$ cat src/rtl/npc_pkg.sv
// Shared definitions for the next-PC sequencer and the CP0/exception logic
// that must agree on the reset and handler addresses.
package npc_pkg;

    typedef enum logic [1:0] {
        RUN   = 2'd0,
        PEND  = 2'd1,
        FLUSH = 2'd2
    } npc_state_e;

    // Word addresses [31:2]: byte 0x0000_3000 and byte 0x0000_1060.
    localparam logic [29:0] RESET_PC_DEFAULT   = 30'h00000C00;
    localparam logic [29:0] HANDLER_PC_DEFAULT = 30'h00000418;

endpackage

$ cat src/rtl/npc_sequencer.sv
// Fetch PC owner: arbitrates exception/ERET/branch redirects and honours the
// MIPS branch delay slot before steering IF to a branch target.
module npc_sequencer
    import npc_pkg::*;
#(
    parameter logic [29:0] RESET_PC   = RESET_PC_DEFAULT,
    parameter logic [29:0] HANDLER_PC = HANDLER_PC_DEFAULT
) (
    input  logic        clk,
    input  logic        reset,
    input  logic        stall,
    input  logic        fetch_ready,
    input  logic        id_redirect,
    input  logic [29:0] id_target,
    input  logic        exc_enter,
    input  logic        eret,
    input  logic [29:0] epc,
    output logic [29:0] pc_if,
    output logic        fetch_req,
    output logic        fetch_is_ds,
    output logic        flush_if
);

    npc_state_e  state_q, state_d;
    logic [29:0] pc_q, pc_d;
    logic [29:0] tgt_q, tgt_d;
    logic        accept;
    logic        trap;

    assign trap   = exc_enter | eret;
    // fetch_req depends only on registered state and stall, never on fetch_ready.
    assign fetch_req   = ~reset & ~stall & (state_q != FLUSH);
    assign accept      = fetch_req & fetch_ready;
    assign flush_if    = ~reset & trap;
    assign fetch_is_ds = ~reset & ((state_q == PEND) |
                         ((state_q == RUN) & id_redirect & ~trap));
    assign pc_if       = pc_q;

    always_comb begin
        // NOTE: every output of this block gets a default first so no path
        // leaves a value unassigned and infers a latch.
        state_d = state_q;
        pc_d    = pc_q;
        tgt_d   = tgt_q;
        if (exc_enter) begin
            pc_d    = HANDLER_PC;
            state_d = FLUSH;
            tgt_d   = '0;
        end else if (eret) begin
            pc_d    = epc;
            state_d = FLUSH;
            tgt_d   = '0;
        end else begin
            unique case (state_q)
                RUN: begin
                    if (id_redirect) begin
                        if (accept) begin
                            pc_d = id_target;
                        end else begin
                            tgt_d   = id_target;
                            state_d = PEND;
                        end
                    end else if (accept) begin
                        pc_d = pc_q + 30'd1;
                    end
                end
                // ID keeps presenting the same branch here, so id_redirect is ignored.
                PEND: begin
                    if (accept) begin
                        pc_d    = tgt_q;
                        state_d = RUN;
                    end
                end
                FLUSH: state_d = RUN;
                default: state_d = RUN;
            endcase
        end
    end

    always_ff @(posedge clk) begin
        // NOTE: state registers use non-blocking assignments so every flop
        // samples the pre-edge values regardless of statement order.
        if (reset) begin
            state_q <= RUN;
            pc_q    <= RESET_PC;
            tgt_q   <= '0;
        end else begin
            state_q <= state_d;
            pc_q    <= pc_d;
            tgt_q   <= tgt_d;
        end
    end

endmodule
$ cat config.mk
export PLATFORM = ihp-sg13g2
export DESIGN_NAME = npc_sequencer
export DESIGN_NICKNAME = d
export VERILOG_FILES = /design/src/rtl/npc_pkg.sv /design/src/rtl/npc_sequencer.sv
export SDC_FILE = /design/constraint.sdc
export NUM_CORES = 1
export LEC_CHECK = 0
export BUFFER_PORTS_ARGS = -buffer_cell sg13g2_buf_4
export CAP_MARGIN = 15
export CORE_MARGIN = 20
export CORE_UTILIZATION = 62
export CTS_BUF_LIST = sg13g2_buf_2 sg13g2_buf_4 sg13g2_buf_8
export DETAILED_ROUTE_END_ITERATION = 12
export GPL_TIMING_DRIVEN = 1
export PLACE_DENSITY = 0.92
export SYNTH_ARGS = -nofsm -noshare
export SYNTH_HDL_FRONTEND = slang
export SYNTH_SLANG_ARGS = --single-unit
$ cat constraint.sdc
create_clock -name clk -period 4 [get_ports clk]
set_clock_uncertainty 0.1 [all_clocks]
set_input_delay 1 -clock clk [delete_from_list [all_inputs] [get_ports clk]]
set_output_delay 1 -clock clk [all_outputs]
set_load 0.005 [all_outputs]
==> impl_metrics.csv, run 1 <==
group,metric,value,unit
timing,slew_headroom,0.820,
route,routed_wl,20400,µm
worst_hold_path,whs_endpoint,"tgt_q[25]$_SDFFE_PP0P_",
clock_tree,cts_setup_buffers,0,
global_route,grt_pass1_wl,30800,µm
floorplanning,initial_utilization,0.650,
global_route,grt_usage,0.123,
clock_tree,numCtsBuffers,17,
logic_synthesis,synthesis.instances,549,
pwr,switchingPower,0.000278,W
pwr,ir_worst_vdd,2.63,mV
route,via_count,4686,
floorplanning,die-area,0.0227,mm²
clock_tree,cts-root-buf,"buf_4",
worst_setup_path,cpLargestDelayFamily,"simple AND/OR/NAND/NOR gates",
logic_synthesis,ys_seq_elements,62,
timing,max_freq,0.376,GHz
logic_synthesis,synth_warnings,1,
worst_setup_path,cp_common_cell,"buf_4",
finish,stdcell_area,0.00978,mm²
worst_setup_path,r2r_cells,6,
clock_tree,cts_sinks,62,
clock_tree,hold_buffers,0,
route,firstDrtPassIters,5,
worst_setup_path,timing.rr.start,"pc_if[0]$_SDFFE_PP0P_",
pwr,p_leak,190,nW
clock_tree,h-tree-depth,4,
route,wl_per_cell,28.0,µm
worst_hold_path,hold_class,"register to register",
timing,maxSlewViolCount,0,
finish,diodes,0,
global_route,grt_overflow,0,
worst_setup_path,arrival,1.56,ns
place,gp_congestion,0.522,
status,status,"finished, violations left",
finish,drive_gt1_frac,0.165,
route,drc,0,
floorplanning,core_area,0.0117,mm²
status,violations,"fanout limit",
pwr,p_int,0.00124,W
worst_setup_path,end_kind,"output pin",
finish,fin_nets,796,
route,ant_nets,0,
logic_synthesis,avgSynthCellArea,13.8,µm²
logic_synthesis,synth_top_area_frac,0.400,
logic_synthesis,ys_types,32,
place,dp_hpwl,16400,µm
worst_hold_path,hp-start,"tgt_q[25]$_SDFFE_PP0P_",
worst_setup_path,r2r_slack,2.13,ns
pwr,seq_power_share,0.576,
clock_tree,post_cts_resized,0,
timing,hold_viol_final,0,
logic_synthesis,synth_flop_cell,"dfrbpq_1",
floorplanning,dieHeight,151,µm
worst_setup_path,regToRegEndpoint,"pc_if[19]$_SDFFE_PP0P_",
worst_setup_path,critical_path_peak_fanout,3,
floorplanning,taps,0,
worst_setup_path,cp-start-kind,"primary input",
clock_tree,cts.path.max_buffers,2,
timing,post-route-period-util,0.665,
pwr,p_sw_frac,0.184,
pwr,pwr-share-clk,0.315,
timing,setup_viol,0,
finish,mostFrequentLayoutCells,"nand2_1 (105), buf_4 (100), dfrbpq_1 (62), tiehi (62), a21oi_1 (60)",
finish,syn2layout_area_growth,28.7,%
timing,post-route-min-period,2.66,ns
timing,rsz0062_at_grt,"no",
worst_setup_path,required,2.90,ns
clock_tree,clk_latency,0.33,ns
global_route,antenna_found_initial,0,
timing,tns,0,ns
run,drv_cap,0,
place,place_area,0.00938,mm²
finish,final_common_cell,"nand2_1",
logic_synthesis,yosysSeqAreaShare,0.400,
global_route,grt_pass1_vias,4506,
clock_tree,tritoncts,"done",
place,port_buffers,99,
worst_setup_path,cpPeakStageDelay,0.16,ns
floorplanning,ios,100,
worst_setup_path,path_class,"primary input to output pin",
logic_synthesis,synth.largest_area_cell,"dfrbpq_1",
floorplanning,die_w,151,µm
clock_tree,clk_pin_slew,0.03,ns
worst_hold_path,hold_path_depth,2,
floorplanning,rows,28,
logic_synthesis,synthesis.area,0.00760,mm²
route,dr.first_iter.drc_count,465,
logic_synthesis,ys_top_cells_by_area,"dfrbpq_1 (40%), nand2_1 (10%), a21oi_1 (7.2%)",
global_route,grt_max_degree,17,
pwr,power.density,155,mW/mm²
timing,drv_fanout,1,
pwr,combPwrFrac,0.109,
route,routed_via_density,6.43,
worst_setup_path,slowest_stage,"nor2_1",
timing,tightest_slew,0.450,ns
worst_setup_path,cp_num_buf_inv,2,
worst_setup_path,crit_path_cell_trace,"buf_4, nor2_1, a21oi_1, nor3_1, buf_4",
==> layer usage <==
metal	track usage	up-vias	wire (µm)
Metal1	-	2249	-
Metal2	0.303	2141	9540
Metal3	0.194	292	9110
Metal4	0.00887	4	1720
Metal5	0	-	13
==> power by group through the flow <==
stage	logic (W)	registers (W)	clock network [W]
global route	0.000179	0.000874	0.000507
floorplan	0.0000846	0.000874	0
detailed placement	0.000159	0.000880	0
finish	0.000165	0.000873	0.000478
CTS	0.000161	0.000872	0.000480
global placement	0.000155	0.000879	0
==> cells in the mapped netlist, drive strengths merged (10+ instances only) <==
master	n
o21ai	49
nand2	105
nor2b	10
xnor2	10
buf	51
a221oi	12
nand3	35
xor2	12
nor2	32
nand4	11
inv	10
a21oi	60
dfrbpq	62
nor3	24
==> logic make-up after synthesis <==
| kind of cell | after synthesis | synth area share |
|---|---|---|
| AOI/OAI and AO/OA | 134 | 0.173 |
| DFF | 62 | 0.400 |
| buffers and inverters | 61 | 0.0700 |
| other | 1 | 0.000955 |
| muxes | 7 | 0.0170 |
| xor gates and xnor gates | 22 | 0.0420 |
| and+or+nand+nor | 262 | 0.298 |
==> sequential cells by signal, indices dropped and copies added (netlist names) <==
name     count
tgt_q       30
pc_if       30
state_q      2
==> worst max path at each step <==
stage,from,to,slack [ns],depth (start not counted)
3_3_place_gp,eret,fetch_is_ds,1.35,5
4_1_cts,eret,fetch_is_ds,1.33,5
6_report,eret,fetch_is_ds,1.34,5
3_5_place_dp,eret,fetch_is_ds,1.33,5
5_1_grt,eret,fetch_is_ds,1.26,5
2_1_floorplan,id_redirect,fetch_is_ds,1.24,5
==> stage by stage <==
stage          total power [W]  utilization  worst slack, ns  cells  hold WS, ns
2_1_floorplan         0.000959            -             1.24    610        0.175
3_3_place_gp           0.00103        0.803             1.35    710        0.185
3_5_place_dp           0.00104        0.803             1.33    710        0.191
4_1_cts                0.00151        0.837             1.33    729        0.200
5_1_grt                0.00156        0.837             1.26    729        0.210
6_report               0.00152        0.837             1.34    729        0.201
==> cell type report <==
class	count	area, µm²
inverters	10	54.4
tie cells	62	450
clock inverters	2	10.9
flip-flops and latches	62	3040
fillers	459	1900
clock buffers	17	392
multi-input cells	425	4020
repair buffers	151	1810
==> worst min-delay path, stage by stage, from the launching register on <==
cell and delay, ns:
dfrbpq_1 0.17, nand2_1 0.04, a21oi_1 0.06
No activity file was read; power rests on OpenSTA's default activity.
==> run 2, diff against run 1 <==
--- a/config.mk
+++ b/config.mk
@@ -8,11 +8,11 @@
 export BUFFER_PORTS_ARGS = -buffer_cell sg13g2_buf_4
 export CAP_MARGIN = 15
 export CORE_MARGIN = 20
-export CORE_UTILIZATION = 62
+export CORE_UTILIZATION = 52
 export CTS_BUF_LIST = sg13g2_buf_2 sg13g2_buf_4 sg13g2_buf_8
 export DETAILED_ROUTE_END_ITERATION = 12
 export GPL_TIMING_DRIVEN = 1
-export PLACE_DENSITY = 0.92
+export PLACE_DENSITY = 0.82
 export SYNTH_ARGS = -nofsm -noshare
 export SYNTH_HDL_FRONTEND = slang
 export SYNTH_SLANG_ARGS = --single-unit
==> constraint.sdc (replaced) <==
create_clock -name clk -period 2.4 [get_ports clk]
set_clock_uncertainty 0.1 [all_clocks]
set_input_delay 0.6 -clock clk [delete_from_list [all_inputs] [get_ports clk]]
set_output_delay 0.6 -clock clk [all_outputs]
set_load 0.005 [all_outputs]
==> impl_metrics.csv, run 2 (same netlist as run 1, synthesis figures left out) <==
group,metric,value,unit
floorplanning,die-area,0.0259,mm²
global_route,grtUsagemetal4,0.00316,
worst_setup_path,path_class,"primary input to output pin",
floorplanning,ios,100,
clock_tree,numCtsBuffers,17,
pwr,combPwrFrac,0.107,
timing,slew_headroom,0.866,
place,port_buffers,99,
worst_setup_path,cp-start-kind,"primary input",
floorplanning,rows,31,
finish,mostFrequentLayoutCells,"nand2_1 (105), buf_4 (100), dfrbpq_1 (62), tiehi (62), a21oi_1 (60)",
pwr,p_int,0.00206,W
global_route,grt_max_degree,17,
global_route,gr-usage-metal3,0.173,
clock_tree,hold_buffers,0,
worst_setup_path,required,1.70,ns
place,place_area,0.00939,mm²
status,violations,"fanout limit",
global_route,grt-busiest-layer,"Metal2",
worst_setup_path,critical_path_peak_fanout,4,
worst_hold_path,hold_class,"register to register",
finish,drive_gt1_frac,0.164,
timing,setup_viol,0,
worst_setup_path,regToRegEndpoint,"pc_if[28]$_SDFFE_PP0P_",
timing,tns,0,ns
worst_setup_path,cp_common_cell,"buf_4",
clock_tree,cts_setup_buffers,0,
finish,diodes,0,
clock_tree,tritoncts,"done",
finish,ff_latch_area,0.00304,mm²
timing,post-route-period-util,0.794,
place,gp_congestion,0.544,
pwr,switchingPower,0.000463,W
timing,maxSlewViolCount,0,
route,wl_per_cell,26.9,µm
place,place_inst,712,
floorplanning,core_area,0.0141,mm²
pwr,p_leak,331,nW
clock_tree,h-tree-depth,4,
pwr,p_sw_frac,0.183,
worst_hold_path,hold_path_depth,2,
timing,max_freq,0.525,GHz
route,routed_via_density,6.14,
global_route,grt_overflow,0,
route,routed_wl,19700,µm
worst_setup_path,end_kind,"output pin",
clock_tree,cts_sinks,62,
floorplanning,dieHeight,161,µm
clock_tree,clk_latency,0.34,ns
global_route,antenna_found_initial,0,
floorplanning,initial_utilization,0.538,
timing,hold_slack,0.199,ns
worst_setup_path,cpPeakStageDelay,0.19,ns
finish,final_common_cell,"nand2_1",
timing,tightest_slew,0.337,ns
route,via_count,4488,
worst_setup_path,r2r_cells,6,
status,status,"finished, violations left",
worst_setup_path,r2r_slack,0.58,ns
worst_setup_path,timing.rr.start,"pc_if[0]$_SDFFE_PP0P_",
worst_setup_path,cp_num_buf_inv,2,
route,drc,0,
pwr,ir_worst_vdd,4.05,mV
finish,multi_input_area,0.00402,mm²
finish,fin_nets,798,
worst_hold_path,whs_endpoint,"tgt_q[16]$_SDFFE_PP0P_",
worst_hold_path,hp-start,"tgt_q[16]$_SDFFE_PP0P_",
timing,rsz0062_at_grt,"no",
worst_setup_path,cpLargestDelayFamily,"simple AND/OR/NAND/NOR gates",
floorplanning,taps,0,
clock_tree,cts.path.max_buffers,2,
pwr,seq_power_share,0.576,
worst_setup_path,crit_path_cell_trace,"buf_4, nor2_1, a21oi_1, nor3_1, buf_4",
global_route,grt_pass1_wl,30100,µm
run,drv_cap,0,
finish,finalNonFillerCells,731,
pwr,pwr-share-clk,0.317,
finish,fillCellCount,697,
global_route,grt_pass1_vias,4496,
global_route,metal2_usage,0.246,
clock_tree,cts-root-buf,"buf_4",
timing,drv_fanout,1,
clock_tree,post_cts_resized,0,
worst_setup_path,slowest_stage,"nor2_1",
finish,stdcell_area,0.00980,mm²
clock_tree,clk_pin_slew,0.03,ns
route,dr.first_iter.drc_count,338,
route,firstDrtPassIters,4,
global_route,grt_usage,0.103,
finish,syn2layout_area_growth,28.9,%
floorplanning,die_w,161,µm
route,ant_nets,0,
place,dp_hpwl,16100,µm
worst_setup_path,arrival,1.20,ns
timing,post-route-min-period,1.90,ns
pwr,power.density,258,mW/mm²
timing,hold_viol_final,0,
[run 2: cell types whose count changed in the layout (fill, tap and decap cells not counted), sizes merged]
cell and delta:
buf +2
[run 2: how the worst max path moves through the flow]
stage | from | to | slack [ns] | depth (start not counted)
after floorplan | id_redirect | fetch_is_ds | 0.44 | 5
after global placement | exc_enter | fetch_is_ds | 0.47 | 5
after detailed placement | reset | pc_if[17]$_SDFFE_PP0P_ | 0.37 | 7
after CTS | exc_enter | fetch_is_ds | 0.47 | 5
after global routing | exc_enter | fetch_is_ds | 0.43 | 5
final | exc_enter | fetch_is_ds | 0.50 | 5
[run 2: routing by layer]
layer	routed length [µm]	part of all wire
Metal4	952	0.048
Metal5	23	0.0012
Metal3	9270	0.47
Metal2	9410	0.48
[run 2: power groups by stage]
stage / clock network (W) / registers, W / logic (W)
finish: 0.000801 / 0.00146 / 0.000271
global route: 0.000856 / 0.00146 / 0.000296
CTS: 0.000809 / 0.00145 / 0.000267
detailed placement: 0 / 0.00147 / 0.000266
global placement: 0 / 0.00147 / 0.000263
floorplan: 0 / 0.00146 / 0.000141
[run 2: area by class of cell]
cell class,instances,area share
multi-input combinational,425,0.411
timing repair buffer,153,0.187
sequential,62,0.310
clock buffer,17,0.0400
clock inverter,2,0.00111
inverter,10,0.00556
tie,62,0.0459
[run 2: per-stage QoR]
| step | utilization | power [W] | setup WS [ns] |
|---|---|---|---|
| 2_1_floorplan | - | 0.00160 | 0.441 |
| 3_3_place_gp | 0.665 | 0.00173 | 0.474 |
| 3_5_place_dp | 0.665 | 0.00173 | 0.366 |
| 4_1_cts | 0.694 | 0.00253 | 0.471 |
| 5_1_grt | 0.694 | 0.00261 | 0.432 |
| 6_report | 0.694 | 0.00253 | 0.495 |
[run 2: worst min-delay path, cell delays in order (launching register included)]
cell and delay (ns):
dfrbpq_1 0.17, nand2_1 0.04, a21oi_1 0.05
==> run 3, diff against run 2 <==
--- a/config.mk
+++ b/config.mk
@@ -8,11 +8,11 @@
 export BUFFER_PORTS_ARGS = -buffer_cell sg13g2_buf_4
 export CAP_MARGIN = 15
 export CORE_MARGIN = 20
-export CORE_UTILIZATION = 52
+export CORE_UTILIZATION = 57
 export CTS_BUF_LIST = sg13g2_buf_2 sg13g2_buf_4 sg13g2_buf_8
 export DETAILED_ROUTE_END_ITERATION = 12
 export GPL_TIMING_DRIVEN = 1
-export PLACE_DENSITY = 0.82
+export PLACE_DENSITY = 0.85
 export SYNTH_ARGS = -nofsm -noshare
 export SYNTH_HDL_FRONTEND = slang
 export SYNTH_SLANG_ARGS = --single-unit
==> constraint.sdc (replaced) <==
create_clock -name clk -period 1.9 [get_ports clk]
set_clock_uncertainty 0.1 [all_clocks]
set_input_delay 0.475 -clock clk [delete_from_list [all_inputs] [get_ports clk]]
set_output_delay 0.475 -clock clk [all_outputs]
set_load 0.005 [all_outputs]
==> impl_metrics.csv, run 3 (same netlist as run 1, synthesis figures left out) <==
group,metric,value,unit
route,via_count,4613,
global_route,grt_pass1_wl,31300,µm
timing,tns,0,ns
finish,mostFrequentLayoutCells,"nand2_1 (105), buf_4 (100), buf_1 (64)",
pwr,p_leak,235,nW
timing,hold_viol_final,0,
clock_tree,h-tree-depth,4,
pwr,power.total,0.00322,W
worst_setup_path,slowest_stage,"and4_1",
route,routed_via_density,6.19,
timing,setup_viol,0,
clock_tree,cts-root-buf,"buf_4",
route,drc,0,
finish,syn2layout_area_growth,30.5,%
timing,setup_ws,0.0764,ns
run,drv_cap,0,
route,dr.first_iter.drc_count,288,
timing,tightest_slew,0.399,ns
place,dp_hpwl,16400,µm
pwr,combPwrFrac,0.110,
timing,maxSlewViolCount,0,
clock_tree,cts_setup_buffers,0,
worst_setup_path,critical_path_peak_fanout,8,
clock_tree,tritoncts,"done",
worst_hold_path,hold_class,"register to register",
worst_setup_path,cpPeakStageDelay,0.31,ns
pwr,seq_power_share,0.570,
floorplanning,dieHeight,155,µm
timing,post-route-min-period,1.82,ns
finish,fin_nets,812,
pwr,ir_worst_vdd,5.16,mV
pwr,p_sw_frac,0.189,
route,wl_per_cell,27.3,µm
place,pre_cts_slack,0.140,ns
floorplanning,die_w,155,µm
place,place_area,0.00952,mm²
finish,final_common_cell,"nand2_1",
finish,stdcell_area,0.00992,mm²
route,ant_nets,0,
worst_setup_path,end_kind,"register",
clock_tree,cts.path.max_buffers,2,
floorplanning,rows,29,
route,routed_wl,20300,µm
finish,finalNonFillerCells,745,
floorplanning,ios,100,
worst_setup_path,crit_path_cell_trace,"and4_1, nand3_1, nor3_1, nand4_1, xor2_1, a221oi_1",
global_route,grt_pass1_vias,4659,
worst_setup_path,arrival,1.92,ns
floorplanning,core_area,0.0126,mm²
place,port_buffers,99,
timing,rsz0062_at_grt,"no",
timing,drv_fanout,1,
status,violations,"fanout limit",
timing,post-route-period-util,0.960,
pwr,power.density,324,mW/mm²
clock_tree,hold_buffers,0,
pwr,pwr-share-clk,0.320,
floorplanning,initial_utilization,0.602,
floorplanning,taps,0,
global_route,grt_max_degree,17,
clock_tree,post_cts_resized,0,
pwr,switchingPower,0.000607,W
route,firstDrtPassIters,4,
place,place_inst,726,
worst_setup_path,required,1.99,ns
finish,diodes,0,
timing,max_freq,0.548,GHz
status,status,"finished, violations left",
global_route,grt_overflow,0,
clock_tree,clk_latency,0.33,ns
place,gp_congestion,0.537,
clock_tree,clk_pin_slew,0.03,ns
worst_setup_path,path_class,"register to register",
timing,slew_headroom,0.841,
worst_setup_path,cp-start-kind,"register",
floorplanning,die-area,0.0242,mm²
clock_tree,cts_sinks,62,
clock_tree,numCtsBuffers,17,
finish,drive_gt1_frac,0.166,
pwr,p_int,0.00261,W
global_route,antenna_found_initial,0,
global_route,grt_usage,0.116,
## run 3: cell type report
class | count | area, µm²
clock inverters | 2 | 10.9
repair buffers | 167 | 1950
flip-flops and latches | 62 | 3040
fillers | 553 | 2710
tie cells | 62 | 450
clock buffers | 17 | 392
inverters | 10 | 54.4
multi-input cells | 425 | 4020
## run 3: final timing paths
check / startpoint / endpoint / slack, ns / cells after the start
worst max-delay path: pc_if[2]$_SDFFE_PP0P_ / pc_if[17]$_SDFFE_PP0P_ / 0.08 / 6
worst min-delay path: tgt_q[29]$_SDFFE_PP0P_ / tgt_q[29]$_SDFFE_PP0P_ / 0.20 / 2
worst max register to register: pc_if[2]$_SDFFE_PP0P_ / pc_if[17]$_SDFFE_PP0P_ / 0.08 / 6
worst min register to register: tgt_q[29]$_SDFFE_PP0P_ / tgt_q[29]$_SDFFE_PP0P_ / 0.20 / 2
## run 3: metal layers
metal / wire, µm / GRT usage
Metal5: 10 / 0
Metal4: 1040 / 0.00555
Metal3: 9650 / 0.192
Metal2: 9600 / 0.276
## run 3: worst max-delay path: cells and delay by family (launching register included)
kind | cells | cell delay [ns]
AND/OR/NAND/NOR | 4 | 1.02
flip-flops | 1 | 0.29
XOR/XNOR | 1 | 0.13
AO/OA/AOI/OAI | 1 | 0.15
## run 3: stage by stage
step                      hold WS [ns]  utilization
after floorplan                  0.175            -
after global placement           0.187        0.754
after detailed placement         0.192        0.754
after CTS                        0.202        0.785
after global routing             0.197        0.785
final                            0.203        0.785
## run 3: power groups by stage
stage | Sequential [W] | Clock, W | Combinational [W]
global route | 0.00184 | 0.00109 | 0.000388
finish | 0.00183 | 0.00103 | 0.000355
detailed placement | 0.00185 | 0 | 0.000347
floorplan | 0.00184 | 0 | 0.000178
CTS | 0.00183 | 0.00103 | 0.000349
global placement | 0.00185 | 0 | 0.000340
